**src/rtl/expr_drv_pkg.sv**
```systemverilog
// Shared constants and types for the expression-DUT vector driver and its MISR.
package expr_drv_pkg;

  localparam int OP_W   = 60;
  localparam int Y_W    = 90;
  localparam int SIG_W  = 32;
  localparam int LFSR_W = 64;

  // Operand field widths and LSB offsets inside op_bus, a0..a5 then b0..b5.
  localparam int A_W   [0:5] = '{4, 5, 6, 4, 5, 6};
  localparam int B_W   [0:5] = '{4, 5, 6, 4, 5, 6};
  localparam int A_LSB [0:5] = '{56, 51, 45, 41, 36, 30};
  localparam int B_LSB [0:5] = '{26, 21, 15, 11, 6, 0};

  localparam logic [SIG_W-1:0]  MISR_POLY = 32'h04C1_1DB7;
  localparam logic [SIG_W-1:0]  MISR_INIT = 32'hFFFF_FFFF;
  // Right-shifting Galois form of taps 64,63,61,60.
  localparam logic [LFSR_W-1:0] LFSR_TAPS = 64'hD800_0000_0000_0000;

  typedef enum logic [2:0] {
    ST_IDLE  = 3'd0,
    ST_LOAD  = 3'd1,
    ST_RUN   = 3'd2,
    ST_DRAIN = 3'd3,
    ST_DONE  = 3'd4
  } st_e;

endpackage

```
**src/rtl/expr_misr32.sv**
```systemverilog
// 32-bit MISR compressing 90-bit expression results: three 32-bit chunks are XOR-folded per step.
module expr_misr32
  import expr_drv_pkg::*;
(
  input  logic             clk,
  input  logic             rst,
  input  logic             i_clear,
  input  logic             i_en,
  input  logic [Y_W-1:0]   i_data,
  output logic [SIG_W-1:0] o_sig
);

  logic [3*SIG_W-1:0] w_ext;
  logic [SIG_W-1:0]   w_fold;
  logic [SIG_W-1:0]   w_next;
  logic [SIG_W-1:0]   r_sig;

  assign w_ext  = {{(3*SIG_W-Y_W){1'b0}}, i_data};
  assign w_fold = w_ext[3*SIG_W-1:2*SIG_W] ^ w_ext[2*SIG_W-1:SIG_W] ^ w_ext[SIG_W-1:0];
  assign w_next = {r_sig[SIG_W-2:0], 1'b0} ^ (r_sig[SIG_W-1] ? MISR_POLY : '0) ^ w_fold;

  always_ff @(posedge clk) begin
    if (rst || i_clear) r_sig <= MISR_INIT;
    else if (i_en)      r_sig <= w_next;
  end

  assign o_sig = r_sig;

endmodule

```
**src/rtl/expr_vector_driver.sv**
```systemverilog
// LFSR vector source and MISR result sink for an expression DUT, with outstanding-vector limit.
// Optional EXPR_DRV_GOLDEN_CHECK_EN adds golden_sig and a registered pass flag.
module expr_vector_driver
  import expr_drv_pkg::*;
#(
  parameter int CNT_W   = 16,
  parameter int MAX_OUT = 4
) (
  input  logic              clk,
  input  logic              rst,
  input  logic              start,
  input  logic [CNT_W-1:0]  num_vectors,
  input  logic [LFSR_W-1:0] seed,
`ifdef EXPR_DRV_GOLDEN_CHECK_EN
  input  logic [SIG_W-1:0]  golden_sig,
`endif
  output logic              op_valid,
  input  logic              op_ready,
  output logic [OP_W-1:0]   op_bus,
  input  logic              res_valid,
  input  logic [Y_W-1:0]    y_in,
  output logic              busy,
  output logic              done,
  output logic [SIG_W-1:0]  signature,
  output logic              proto_err,
  output logic              pass
);

  localparam int OUT_W = 4;

  st_e               r_state, w_next;
  logic [LFSR_W-1:0] r_lfsr, w_lfsr_nxt;
  logic [CNT_W-1:0]  r_nv, r_sent, r_recv;
  logic [OUT_W-1:0]  r_out;
  logic              r_perr;
  logic              w_start_acc, w_op_valid, w_hs, w_rx, w_perr;

  assign w_start_acc = start && (r_state == ST_IDLE || r_state == ST_DONE);
  assign w_op_valid  = (r_state == ST_RUN) && (r_sent < r_nv) && (r_out < OUT_W'(MAX_OUT));
  assign w_hs        = w_op_valid && op_ready;
  // No ready on the result side: anything arriving with nothing outstanding is a protocol error.
  assign w_rx        = res_valid && (r_out != '0) && (r_state == ST_RUN || r_state == ST_DRAIN);
  assign w_perr      = res_valid && (r_out == '0);
  assign w_lfsr_nxt  = r_lfsr[0] ? ((r_lfsr >> 1) ^ LFSR_TAPS) : (r_lfsr >> 1);

  always_comb begin
    w_next = r_state;
    case (r_state)
      ST_IDLE, ST_DONE: if (start) w_next = ST_LOAD;
      ST_LOAD:          w_next = ST_RUN;
      ST_RUN:           if (r_sent == r_nv) w_next = ST_DRAIN;
      ST_DRAIN:         if (r_recv == r_nv) w_next = ST_DONE;
      default:          w_next = ST_IDLE;
    endcase
  end

  always_ff @(posedge clk) begin
    if (rst) begin
      r_state <= ST_IDLE;
      r_lfsr  <= 64'h1;
      r_nv    <= '0;
      r_sent  <= '0;
      r_recv  <= '0;
      r_out   <= '0;
      r_perr  <= 1'b0;
    end else begin
      r_state <= w_next;
      if (w_start_acc) begin
        r_lfsr <= (seed == '0) ? 64'h1 : seed;
        r_nv   <= num_vectors;
        r_sent <= '0;
        r_recv <= '0;
        r_out  <= '0;
      end else begin
        if (w_hs) begin
          r_lfsr <= w_lfsr_nxt;
          r_sent <= r_sent + 1'b1;
        end
        if (w_rx) r_recv <= r_recv + 1'b1;
        case ({w_hs, w_rx})
          2'b10:   r_out <= r_out + 1'b1;
          2'b01:   r_out <= r_out - 1'b1;
          default: r_out <= r_out;
        endcase
      end
      if (w_perr)           r_perr <= 1'b1;
      else if (w_start_acc) r_perr <= 1'b0;
    end
  end

  expr_misr32 u_misr (
    .clk     (clk),
    .rst     (rst),
    .i_clear (r_state == ST_LOAD),
    .i_en    (w_rx),
    .i_data  (y_in),
    .o_sig   (signature)
  );

`ifdef EXPR_DRV_GOLDEN_CHECK_EN
  logic [SIG_W-1:0] r_gold;
  logic             r_pass;

  always_ff @(posedge clk) begin
    if (rst) begin
      r_gold <= '0;
      r_pass <= 1'b0;
    end else if (w_start_acc) begin
      r_gold <= golden_sig;
      r_pass <= 1'b0;
    end else if (r_state == ST_DRAIN && w_next == ST_DONE) begin
      r_pass <= (signature == r_gold);
    end
  end

  assign pass = r_pass;
`else
  assign pass = 1'b0;
`endif

  assign op_valid  = w_op_valid;
  assign op_bus    = r_lfsr[OP_W-1:0];
  assign busy      = (r_state == ST_LOAD) || (r_state == ST_RUN) || (r_state == ST_DRAIN);
  assign done      = (r_state == ST_DONE);
  assign proto_err = r_perr;

endmodule

```
**config.mk**
```make
export PLATFORM = ihp-sg13g2
export DESIGN_NAME = expr_vector_driver
export DESIGN_NICKNAME = d
export VERILOG_FILES = /design/src/rtl/expr_drv_pkg.sv /design/src/rtl/expr_misr32.sv /design/src/rtl/expr_vector_driver.sv
export SDC_FILE = /design/constraint.sdc
export NUM_CORES = 1
export LEC_CHECK = 0
export BUFFER_PORTS_ARGS = -buffer_cell sg13g2_buf_4
export CORE_MARGIN = 20
export CORE_UTILIZATION = 50
export CTS_CLUSTER_SIZE = 7
export DETAILED_ROUTE_END_ITERATION = 7
export PLACE_DENSITY = 0.85
export SYNTH_ARGS = -nofsm -noshare
export SYNTH_HDL_FRONTEND = slang
export SYNTH_SLANG_ARGS = --single-unit
```
**constraint.sdc**
```tcl
create_clock -name clk -period 5.08 [get_ports clk]
set_input_delay 1.016 -clock clk [delete_from_list [all_inputs] [get_ports clk]]
set_output_delay 1.016 -clock clk [all_outputs]
set_load 0.1 [all_outputs]
```
==> key figures, run 1 <==
Status
  • Status: finished with violations
  • Failing checks: max-fanout violations

Yosys
  • Library cells used by synthesis: 32
  • Synth area leaders: dfrbpq_1 44%, mux2_1 8.4%, xnor2_1 8.4%
  • Yosys top cell area share: 0.438
  • Synth area leader: dfrbpq_1
  • Sequential share of the synthesized area: 0.438
  • Seq cells post-synth: 152
  • Ys flop type: dfrbpq_1
  • Synth warnings: 1
  • Avg Cell Area, Syn: 15.7 µm²
  • Synth Instances: 1079
  • Mapped Area: 0.0170 mm²

Setup path
  • Worst-path fanout max: 5
  • Worst Setup End Kind: output pin
  • Critical Path AT: 1.71 ns
  • Cells on worst reg2reg path: 11
  • Critical path endpoint: op_valid
  • CP Launch Type: flip-flop
  • RR Startpoint: r_state[2]$_SDFFE_PP0P_
  • CP required: 4.06 ns
  • Critical path origin: r_nv[5]$_SDFFE_PP0P_
  • Reg2Reg Capture Point: r_lfsr[26]$_SDFFE_PP0P_
  • WS Path Type: flip-flop to output pin
  • Flop2flop setup slack: 2.56 ns

Floorplanning
  • Core region area: 0.0334 mm²
  • IO Pins: 272
  • Row Count: 48
  • Initial Utilization: 0.509
  • Die area: 0.0503 mm²
  • Tapcells: 0
  • Die height: 224 µm
  • Die W: 224 µm

STA
  • Tmin final: 2.73 ns
  • Hold WS: 0.294 ns
  • Clock Skews: 0.00834 ns
  • Fmax: 367 MHz
  • Slew @ Worst Pin: 0.316 ns
  • Max-fanout violation count: 1
  • # setup viols final: 0
  • Total negative setup slack: 0 ns
  • RSZ-0062 raised after global routing: no
  • Tcrit/Tclk final: 0.537
  • Final hold viol count: 0
  • Pins Over Slew Limit: 0
  • Slew HR: 0.874

GRT
  • Total congestion overflow: 0
  • Largest net degree at the start of global routing: 17
  • GRT Resource Usage Total: 0.102
  • Vias in the first global route: 8488
  • First-pass GRT wire length: 59800 µm
  • Initial antenna violation count: 0

Power
  • Max VDD drop: 3370 µV
  • Comb power frac: 0.209
  • Cell area power density: 171 mW/mm²
  • Power share of the clock group: 0.346
  • Leakage: 828 nW
  • Seq pwr share: 0.445
  • Switching part of the total: 0.252
  • Net load switching power: 0.990 mW
  • Int Pwr: 2.94 mW
  • Pwr Total: 3.93 mW

Drt
  • Pre-antenna DRT Iters: 5
  • Vias per cell: 5.51
  • Post-DR wirelength/cell: 26.0 µm
  • ANT nets after route: 0
  • Via count: 8260
  • Remaining DRCs: 0
  • DRT iter0 DRCs: 464
  • Metal2 WL: 22400 µm
  • WL final: 39000 µm
  • Metal3 wire length: 14900 µm
  • Metal4 Routed Length: 1640 µm

CTS
  • Worst skew pair latency: 0.37 ns
  • Htree depth: 5
  • Sink Count: 152
  • CTS Root Cell: buf_8
  • Postcts setup bufs: 0
  • CTS Hold Bufs: 0
  • Clock transition at the registers of the reported paths: 0.03 ns
  • Bufs on Longest Clock Path: 3
  • Resize count post-CTS: 0
  • CTS tree: built
  • CTS buffer count: 49

Cells and area
  • ANT cells: 0
  • Synth-to-layout area growth: 35.1%
  • Final Cell Area: 0.0229 mm²
  • Fin nets: 1669
  • Share of cells above drive strength 1: 0.215

Place
  • RD Place Congestion: 0.622
  • Post-detail-place hpwl: 31900 µm
  • PortBufs: 270
  • Placed inst area: 0.0214 mm²

Flow run
  • Maxcap violations: 0

Worst hold path
  • Beginning of the worst hold path: r_out[3]$_SDFFE_PP0P_
  • HP Class: flip-flop to flip-flop
-- synth_stat cells (8+ instances only) --
cell type,instances
xor2_1,51
nor2_1,45
o21ai_1,104
buf_2,8
mux2_1,79
nor2b_1,10
a21oi_1,87
buf_1,112
nand2_1,105
buf_4,8
inv_1,79
xnor2_1,98
dfrbpq_1,152
nor4_1,27
and2_1,15
nand3_1,22
nand2b_1,21
nand4_1,16
-- cell type report --
| cell class | instances | area (µm²) |
|---|---|---|
| Clock inverter | 8 | 43.5 |
| Clock buffer | 49 | 1500 |
| Timing Repair Buffer | 347 | 4480 |
| Fill cell | 1583 | 10400 |
| Multi-Input combinational cell | 712 | 7930 |
| Inverter | 79 | 430 |
| Tie cell | 153 | 1110 |
| Sequential cell | 152 | 7450 |
-- worst min-delay path by stage --
stage | end | slack (ns) | cells after the start
floorplan | r_out[3]$_SDFFE_PP0P_ | 0.27 | 1
global placement | r_out[3]$_SDFFE_PP0P_ | 0.29 | 1
detailed placement | r_out[3]$_SDFFE_PP0P_ | 0.29 | 1
CTS | r_out[3]$_SDFFE_PP0P_ | 0.30 | 1
global route | r_out[3]$_SDFFE_PP0P_ | 0.31 | 1
finish | r_out[3]$_SDFFE_PP0P_ | 0.29 | 1
-- registers in the layout, summed over array words and instances (netlist names) --
register      count
r_out             4
u_misr.o_sig     32
r_recv           16
r_lfsr           64
proto_err         1
r_sent           16
r_state           3
r_nv             16
-- metal layers --
metal / global-route usage / part of all wire
Metal2: 0.283 / 0.58
Metal5: 0 / 0.0012
Metal3: 0.139 / 0.38
Metal4: 0.00417 / 0.042
-- kinds of logic (layout without fill, tap and decap cells) --
family,Yosys count,after routing,share of synthesized area
other,2,153,0.000854
flip-flops,152,152,0.438
buffers and inverters,213,483,0.0939
XOR/XNOR,149,149,0.127
AO/OA/AOI/OAI,202,202,0.111
multiplexers,79,79,0.0844
AND/OR/NAND/NOR,282,282,0.145
-- per-stage QoR --
step,worst slack (ns),util,instances
final,2.35,0.688,1500
after global routing,2.19,0.688,1500
after CTS,2.32,0.688,1500
after detailed placement,2.09,0.641,1443
after global placement,2.17,0.641,1443
after floorplan,2.51,-,1230
-- power by group through the flow --
stage,combinational (mW),sequential [mW],clock [mW]
after detailed placement,0.813,1.76,0
after global placement,0.804,1.76,0
after CTS,0.821,1.75,1.37
after floorplan,0.591,1.75,0
after global routing,0.876,1.76,1.43
final,0.821,1.75,1.36
-- cell usage in the layout, fill, tap and decap left out --
master	Yosys	layout
tielo	1	1
and4_1	4	4
nor4_2	2	2
nor2b_1	10	10
xor2_1	51	51
buf_1	112	77
inv_1	79	87
buf_8	5	33
and3_1	6	6
mux2_1	79	79
nor2_2	1	1
nor4_1	27	27
a21oi_1	87	87
nand3b_1	2	2
nand4_1	16	16
a221oi_1	5	5
buf_4	8	270
nor2_1	45	45
tiehi	1	152
nand2_1	105	105
or3_1	4	4
buf_16	1	16
a21o_1	5	5
nor3_1	2	2
a22oi_1	1	1
nand3_1	22	22
dfrbpq_1	152	152
o21ai_1	104	104
and2_1	15	15
nand2b_1	21	21
xnor2_1	98	98
-- critical path, stage by stage (launching register included) --
cell      delay [ns]
dfrbpq_1        0.24
nor2b_1         0.15
o21ai_1         0.09
a221oi_1        0.15
nand2b_1        0.12
and2_1          0.10
nor4_1          0.14
nor2b_1         0.16
buf_4           0.19
Note: power is estimated with default switching activity, not from simulation.
==> run 2, diff against run 1 <==
==> constraint.sdc (replaced) <==
create_clock -name clk -period 2.6 [get_ports clk]
set_input_delay 0.52 -clock clk [delete_from_list [all_inputs] [get_ports clk]]
set_output_delay 0.52 -clock clk [all_outputs]
set_load 0.1 [all_outputs]
==> run 2 against run 1 <==
Against the previous run: the flow still finishes with violations (max-fanout violations); flip-flop and latch count is the same; sequential power rose by 95%; first-iteration DRC count rose by 2.6%; critical path type unchanged; count of clock-buffer cells in the layout stayed put; highest routed layer is now Metal4; final area is 0.45% higher; combinational power is 97% higher; wire length rose by 0.95%; power grew 95%; clock skew up 0.0017 ns; sequential share of layout area fell by 0.15 points; utilization up 0.31 points.
==> key figures, run 2 (same netlist as run 1, synthesis figures left out) <==
STA
  • Clock Skews: 0.00999 ns (+0.00165 ns)
  • Tmin final: 2.33 ns
  • Slew HR: 0.827 (-0.0466)
  • RSZ-0062 raised after global routing: no
  • Tcrit/Tclk final: 0.895
  • Total negative setup slack: 0 ns (unchanged)
  • Max-fanout violation count: 1 (unchanged)
  • Final hold viol count: 0 (unchanged)
  • Slew @ Worst Pin: 0.433 ns (+0.117 ns)
  • Pins Over Slew Limit: 0 (unchanged)
  • # setup viols final: 0 (unchanged)
  • Fmax: 430 MHz

Drt
  • Vias per cell: 5.50 (-0.15%)
  • Pre-antenna DRT Iters: 4 (-1)
  • Metal3 wire length: 15000 µm (+0.88%)
  • Post-DR wirelength/cell: 26.1 µm (+0.35%)
  • Metal4 Routed Length: 1710 µm (+4.3%)
  • WL final: 39300 µm (+0.95%)
  • Via count: 8297 (+0.45%)
  • Metal2 WL: 22600 µm (+0.98%)
  • DRT iter0 DRCs: 476 (+2.6%)
  • ANT nets after route: 0 (unchanged)
  • Remaining DRCs: 0 (unchanged)

Setup path
  • CP required: 2.08 ns (-1.98 ns)
  • Crit-path cells: nor2b_1 -> o21ai_1 -> a221oi_1 -> nand2b_1 -> and2_1 -> nor4_1 -> nor2b_1 -> buf_4
  • WS Path Type: flip-flop to output pin
  • Critical Path AT: 1.81 ns (+0.10 ns)
  • Worst path max stage delay: 0.26 ns (+0.02 ns)
  • Worst Setup End Kind: output pin
  • CP max-delay cell: dfrbpq_1
  • Cell mode on critical path: nor2b_1
  • CP Launch Type: flip-flop
  • CP bufs+invs: 1 (unchanged)
  • Worst-path fanout max: 5 (unchanged)
  • Largest delay share family, worst path: simple AND/OR/NAND/NOR gates

Power
  • Leakage: 823 nW (-0.59%)
  • Power share of the clock group: 0.344 (-0.002)
  • Pwr Total: 7.68 mW (+95%)
  • Switching part of the total: 0.251 (-0.00104)
  • Max VDD drop: 4280 µV (+27%)
  • Cell area power density: 333 mW/mm² (+94%)
  • Net load switching power: 1.93 mW (+95%)
  • Seq pwr share: 0.445 (about the same)
  • Int Pwr: 5.76 mW (+96%)
  • Comb power frac: 0.210 (about the same)

Worst hold path
  • HP Class: flip-flop to flip-flop

Cells and area
  • Util after Layout: 0.691 (+0.00310)
  • Synth-to-layout area growth: 35.7%
  • Commonest non-fill, non-tap cell in the layout: buf_4
  • Most frequent cells in the layout: 270 x buf_4, 152 x dfrbpq_1, 152 x tiehi
  • Max reg flops: 64 (unchanged)
  • Top reg by flops: r_lfsr
  • Fin nets: 1678 (+0.54%)
  • ANT cells: 0 (unchanged)
  • Share of cells above drive strength 1: 0.217 (+0.00203)

CTS
  • Postcts setup bufs: 0 (unchanged)
  • CTS tree: built
  • CTS buffer count: 49 (unchanged)
  • Resize count post-CTS: 0 (unchanged)
  • CTS Root Cell: buf_8
  • Htree depth: 5 (unchanged)
  • Clock transition at the registers of the reported paths: 0.03 ns (about the same)
  • Sink Count: 152 (unchanged)
  • CTS Hold Bufs: 0 (unchanged)
  • Bufs on Longest Clock Path: 3 (unchanged)
  • Worst skew pair latency: 0.37 ns (about the same)

Status
  • Status: finished with violations
  • Failing checks: max-fanout violations

Floorplanning
  • Initial Utilization: 0.509 (unchanged)
  • Tapcells: 0 (unchanged)
  • IO Pins: 272 (unchanged)
  • Die area: 0.0503 mm² (unchanged)
  • Die W: 224 µm (unchanged)
  • Core region area: 0.0334 mm² (unchanged)
  • Row Count: 48 (unchanged)
  • Die height: 224 µm (unchanged)

GRT
  • GRT Resource Usage Total: 0.102 (about the same)
  • Initial antenna violation count: 0 (unchanged)
  • Largest net degree at the start of global routing: 17 (unchanged)
  • Total congestion overflow: 0 (unchanged)
  • Vias in the first global route: 8489 (+0.012%)
  • First-pass GRT wire length: 60000 µm (+0.41%)

Place
  • PortBufs: 270 (unchanged)
  • Post-detail-place hpwl: 32400 µm (+1.6%)
  • RD Place Congestion: 0.624 (+0.34%)

Flow run
  • Maxcap violations: 0 (unchanged)
==> run 2: changes by cell type in the layout (fill, tap and decap cells not counted), sizes merged <==
cell,delta
buf,+9
==> run 2: layout make-up <==
class                           count  area, µm²
Clock buffer                       49       1500
Clock inverter                      8       43.5
Fill cell                        1594      10300
Inverter                           79        430
Multi-Input combinational cell    712       7930
Sequential cell                   152       7450
Tie cell                          153       1110
Timing Repair Buffer              356       4580
==> run 2: metrics by stage <==
step / hold WS [ns] / area [µm²] / worst slack [ns] / std cells
after floorplan: 0.271 / 18100 / 0.526 / 1230
after global placement: 0.285 / 21500 / 0.541 / 1452
after detailed placement: 0.289 / 21500 / 0.492 / 1452
after CTS: 0.296 / 23000 / 0.274 / 1509
after global routing: 0.301 / 23000 / 0.173 / 1509
final: 0.293 / 23000 / 0.272 / 1509
==> run 2: final timing paths <==
check | startpoint | end | slack (ns) | cells after the start
setup / recovery | r_nv[5]$_SDFFE_PP0P_ | op_valid | 0.27 | 8
hold / removal | r_out[3]$_SDFFE_PP0P_ | r_out[3]$_SDFFE_PP0P_ | 0.29 | 1
setup reg to reg | r_nv[5]$_SDFFE_PP0P_ | r_sent[6]$_SDFFE_PP0P_ | 0.56 | 9
hold reg to reg | r_out[3]$_SDFFE_PP0P_ | r_out[3]$_SDFFE_PP0P_ | 0.29 | 1
==> run 2: power groups by stage <==
stage | combinational, mW | clock [mW] | sequential, mW
5_1_grt | 1.72 | 2.78 | 3.44
3_5_place_dp | 1.60 | 0 | 3.44
4_1_cts | 1.62 | 2.67 | 3.42
3_3_place_gp | 1.58 | 0 | 3.44
6_report | 1.62 | 2.65 | 3.42
2_1_floorplan | 1.15 | 0 | 3.42
==> run 2: per-layer routing <==
metal	track usage	vias up	share of wire
Metal5	0	-	0
Metal1	-	4337	-
Metal2	0.282	3707	0.58
Metal3	0.139	253	0.38
Metal4	0.00339	0	0.044
==> run 3, diff against run 2 <==
--- a/config.mk
+++ b/config.mk
@@ -8,9 +8,11 @@
 export BUFFER_PORTS_ARGS = -buffer_cell sg13g2_buf_4
 export CORE_MARGIN = 20
 export CORE_UTILIZATION = 50
+export CTS_BUF_LIST = sg13g2_buf_2 sg13g2_buf_4 sg13g2_buf_8
 export CTS_CLUSTER_SIZE = 7
 export DETAILED_ROUTE_END_ITERATION = 7
 export PLACE_DENSITY = 0.85
+export SLEW_MARGIN = 20
 export SYNTH_ARGS = -nofsm -noshare
 export SYNTH_HDL_FRONTEND = slang
 export SYNTH_SLANG_ARGS = --single-unit
==> constraint.sdc (replaced) <==
create_clock -name clk -period 2.9 [get_ports clk]
set_input_delay 0.58 -clock clk [delete_from_list [all_inputs] [get_ports clk]]
set_output_delay 0.58 -clock clk [all_outputs]
set_load 0.1 [all_outputs]
==> run 3 against run 2 <==
Against the previous run: the flow still finishes with violations (max-fanout violations); global-route usage down 0.26 points; final cell count down 0.46%; clock skew up 0.00054 ns; power down 17%; worst setup slack better by 0.39 ns; hold slack better by 0.0097 ns.
==> key figures, run 3 (same netlist as run 1, synthesis figures left out) <==
Setup path
  • Worst Setup End Kind: output pin
  • CP Launch Type: flip-flop
  • Worst-path fanout max: 5 (unchanged)
  • WS Path Type: flip-flop to output pin
  • Flop2flop setup slack: 0.78 ns (+0.22 ns)
  • Critical Path AT: 1.65 ns (-0.16 ns)
  • CP bufs+invs: 1 (unchanged)
  • Cell mode on critical path: nor2b_1
  • RR Startpoint: r_sent[10]$_SDFFE_PP0P_
  • CP required: 2.32 ns (+0.24 ns)
  • Crit-path cells: nor2b_1 -> o21ai_1 -> a221oi_1 -> nand2b_1 -> and2_1 -> nor4_1 -> nor2b_1 -> buf_4
  • Largest delay share family, worst path: simple AND/OR/NAND/NOR gates
  • Reg2Reg Capture Point: r_lfsr[46]$_SDFFE_PP0P_
  • Cells on worst reg2reg path: 9 (unchanged)
  • Worst path max stage delay: 0.24 ns (-0.02 ns)
  • CP max-delay cell: dfrbpq_1

STA
  • Max-fanout violation count: 1 (unchanged)
  • Total negative setup slack: 0 ns (unchanged)
  • # setup viols final: 0 (unchanged)
  • Slew @ Worst Pin: 0.339 ns (-0.0945 ns)
  • Clock Skews: 0.0105 ns (+0.000536 ns)
  • Slew HR: 0.865 (+0.0377)
  • Tcrit/Tclk final: 0.770
  • Fmax: 448 MHz
  • Pins Over Slew Limit: 0 (unchanged)
  • RSZ-0062 raised after global routing: no
  • Final hold viol count: 0 (unchanged)
  • Tmin final: 2.23 ns

Place
  • PortBufs: 270 (unchanged)
  • Post-detail-place hpwl: 31900 µm (-1.6%)
  • RD Place Congestion: 0.619 (-0.80%)
  • Placed inst area: 0.0214 mm² (-0.41%)

CTS
  • CTS Root Cell: buf_8
  • Sink Count: 152 (unchanged)
  • Clock transition at the registers of the reported paths: 0.03 ns (about the same)
  • CTS Hold Bufs: 0 (unchanged)
  • CTS tree: built
  • Resize count post-CTS: 0 (unchanged)
  • Htree depth: 5 (unchanged)
  • Bufs on Longest Clock Path: 3 (unchanged)
  • CTS buffer count: 49 (unchanged)
  • Postcts setup bufs: 0 (unchanged)
  • Worst skew pair latency: 0.31 ns (-0.06 ns)

Drt
  • DRT iter0 DRCs: 481 (+1.1%)
  • Via count: 8245 (-0.63%)
  • Vias per cell: 5.49 (-0.16%)
  • Remaining DRCs: 0 (unchanged)
  • WL final: 38400 µm (-2.2%)
  • Post-DR wirelength/cell: 25.6 µm (-1.8%)
  • Pre-antenna DRT Iters: 5 (+1)
  • ANT nets after route: 0 (unchanged)

Cells and area
  • FILL cells: 1620 (+1.6%)
  • Top reg by flops: r_lfsr
  • Max reg flops: 64 (unchanged)
  • Most frequent cells in the layout: 270 x buf_4, 152 x dfrbpq_1, 152 x tiehi
  • Commonest non-fill, non-tap cell in the layout: buf_4
  • ANT cells: 0 (unchanged)
  • Synth-to-layout area growth: 33.1%
  • Fin nets: 1671 (-0.42%)
  • Share of cells above drive strength 1: 0.215 (-0.00165)
  • Final Cell Area: 0.0226 mm² (-1.9%)

Floorplanning
  • Core region area: 0.0334 mm² (unchanged)
  • Tapcells: 0 (unchanged)
  • Die W: 224 µm (unchanged)
  • Row Count: 48 (unchanged)
  • IO Pins: 272 (unchanged)
  • Die area: 0.0503 mm² (unchanged)
  • Die height: 224 µm (unchanged)
  • Initial Utilization: 0.509 (unchanged)

Flow run
  • Maxcap violations: 0 (unchanged)

GRT
  • Total congestion overflow: 0 (unchanged)
  • Top Usage Layer GRT: Metal2
  • GRT Metal3 Usage: 0.135 (-0.00418)
  • Largest net degree at the start of global routing: 17 (unchanged)
  • Initial antenna violation count: 0 (unchanged)
  • GRT Resource Usage Total: 0.0995 (-0.00263)
  • Vias in the first global route: 8275 (-2.5%)
  • Metal2 usage: 0.278 (-0.00443)
  • First-pass GRT wire length: 58400 µm (-2.8%)
  • GR Util Metal4: 0.00122 (-0.00217)

Worst hold path
  • Beginning of the worst hold path: proto_err$_SDFFE_PP0P_
  • HP Class: flip-flop to flip-flop
  • Hold Path Stages: 2 (+1)
  • Hold EP: proto_err$_SDFFE_PP0P_

Status
  • Failing checks: max-fanout violations
  • Status: finished with violations

Power
  • Max VDD drop: 7370 µV (+72%)
  • Leakage: 837 nW (+1.6%)
  • Cell area power density: 283 mW/mm² (-15%)
[run 3: how the worst max path moves through the flow]
stage / from / to / slack, ns / depth (start not counted)
global route: r_nv[5]$_SDFFE_PP0P_ / op_valid / 0.55 / 8
detailed placement: op_ready / r_lfsr[43]$_SDFFE_PP0P_ / 0.70 / 9
floorplan: r_sent[5]$_SDFFE_PP0P_ / op_valid / 0.77 / 8
finish: r_nv[5]$_SDFFE_PP0P_ / op_valid / 0.67 / 8
global placement: op_ready / r_lfsr[28]$_SDFFE_PP0P_ / 0.74 / 9
CTS: r_nv[5]$_SDFFE_PP0P_ / op_valid / 0.65 / 8
[run 3: per-stage QoR]
stage,power (mW),setup WS (ns),cells,hold WS (ns),util
6_report,6.41,0.667,1502,0.303,0.678
5_1_grt,6.64,0.549,1502,0.319,0.678
4_1_cts,6.43,0.646,1502,0.302,0.678
3_5_place_dp,4.51,0.699,1445,0.294,0.642
3_3_place_gp,4.49,0.738,1445,0.288,0.642
2_1_floorplan,4.10,0.766,1230,0.271,-
[run 3: report_power, final]
part | total (mW) | internal [mW] | switching [mW]
registers | 3.07 | 2.99 | 0.0781
clock network | 1.90 | 1.24 | 0.660
logic | 1.43 | 0.522 | 0.910
[run 3: tightest hold or removal path: stages, from the launching register on]
cell and delay, ns:
dfrbpq_1 0.18, nand2_1 0.04, a21oi_1 0.05
[run 3: final cells by class]
cell class	instances	area (µm²)	area share
Inverter	79	430	0.0190
Tie cell	153	1110	0.0491
Multi-Input combinational cell	712	7930	0.351
Sequential cell	152	7450	0.329
Clock buffer	49	1160	0.0511
Clock inverter	8	43.5	0.00193
Timing Repair Buffer	349	4490	0.199
[run 3: layer usage]
metal / wire (µm) / part of all wire
Metal2: 22500 / 0.58
Metal3: 14700 / 0.38
Metal4: 1300 / 0.034
Metal5: 0 / 0
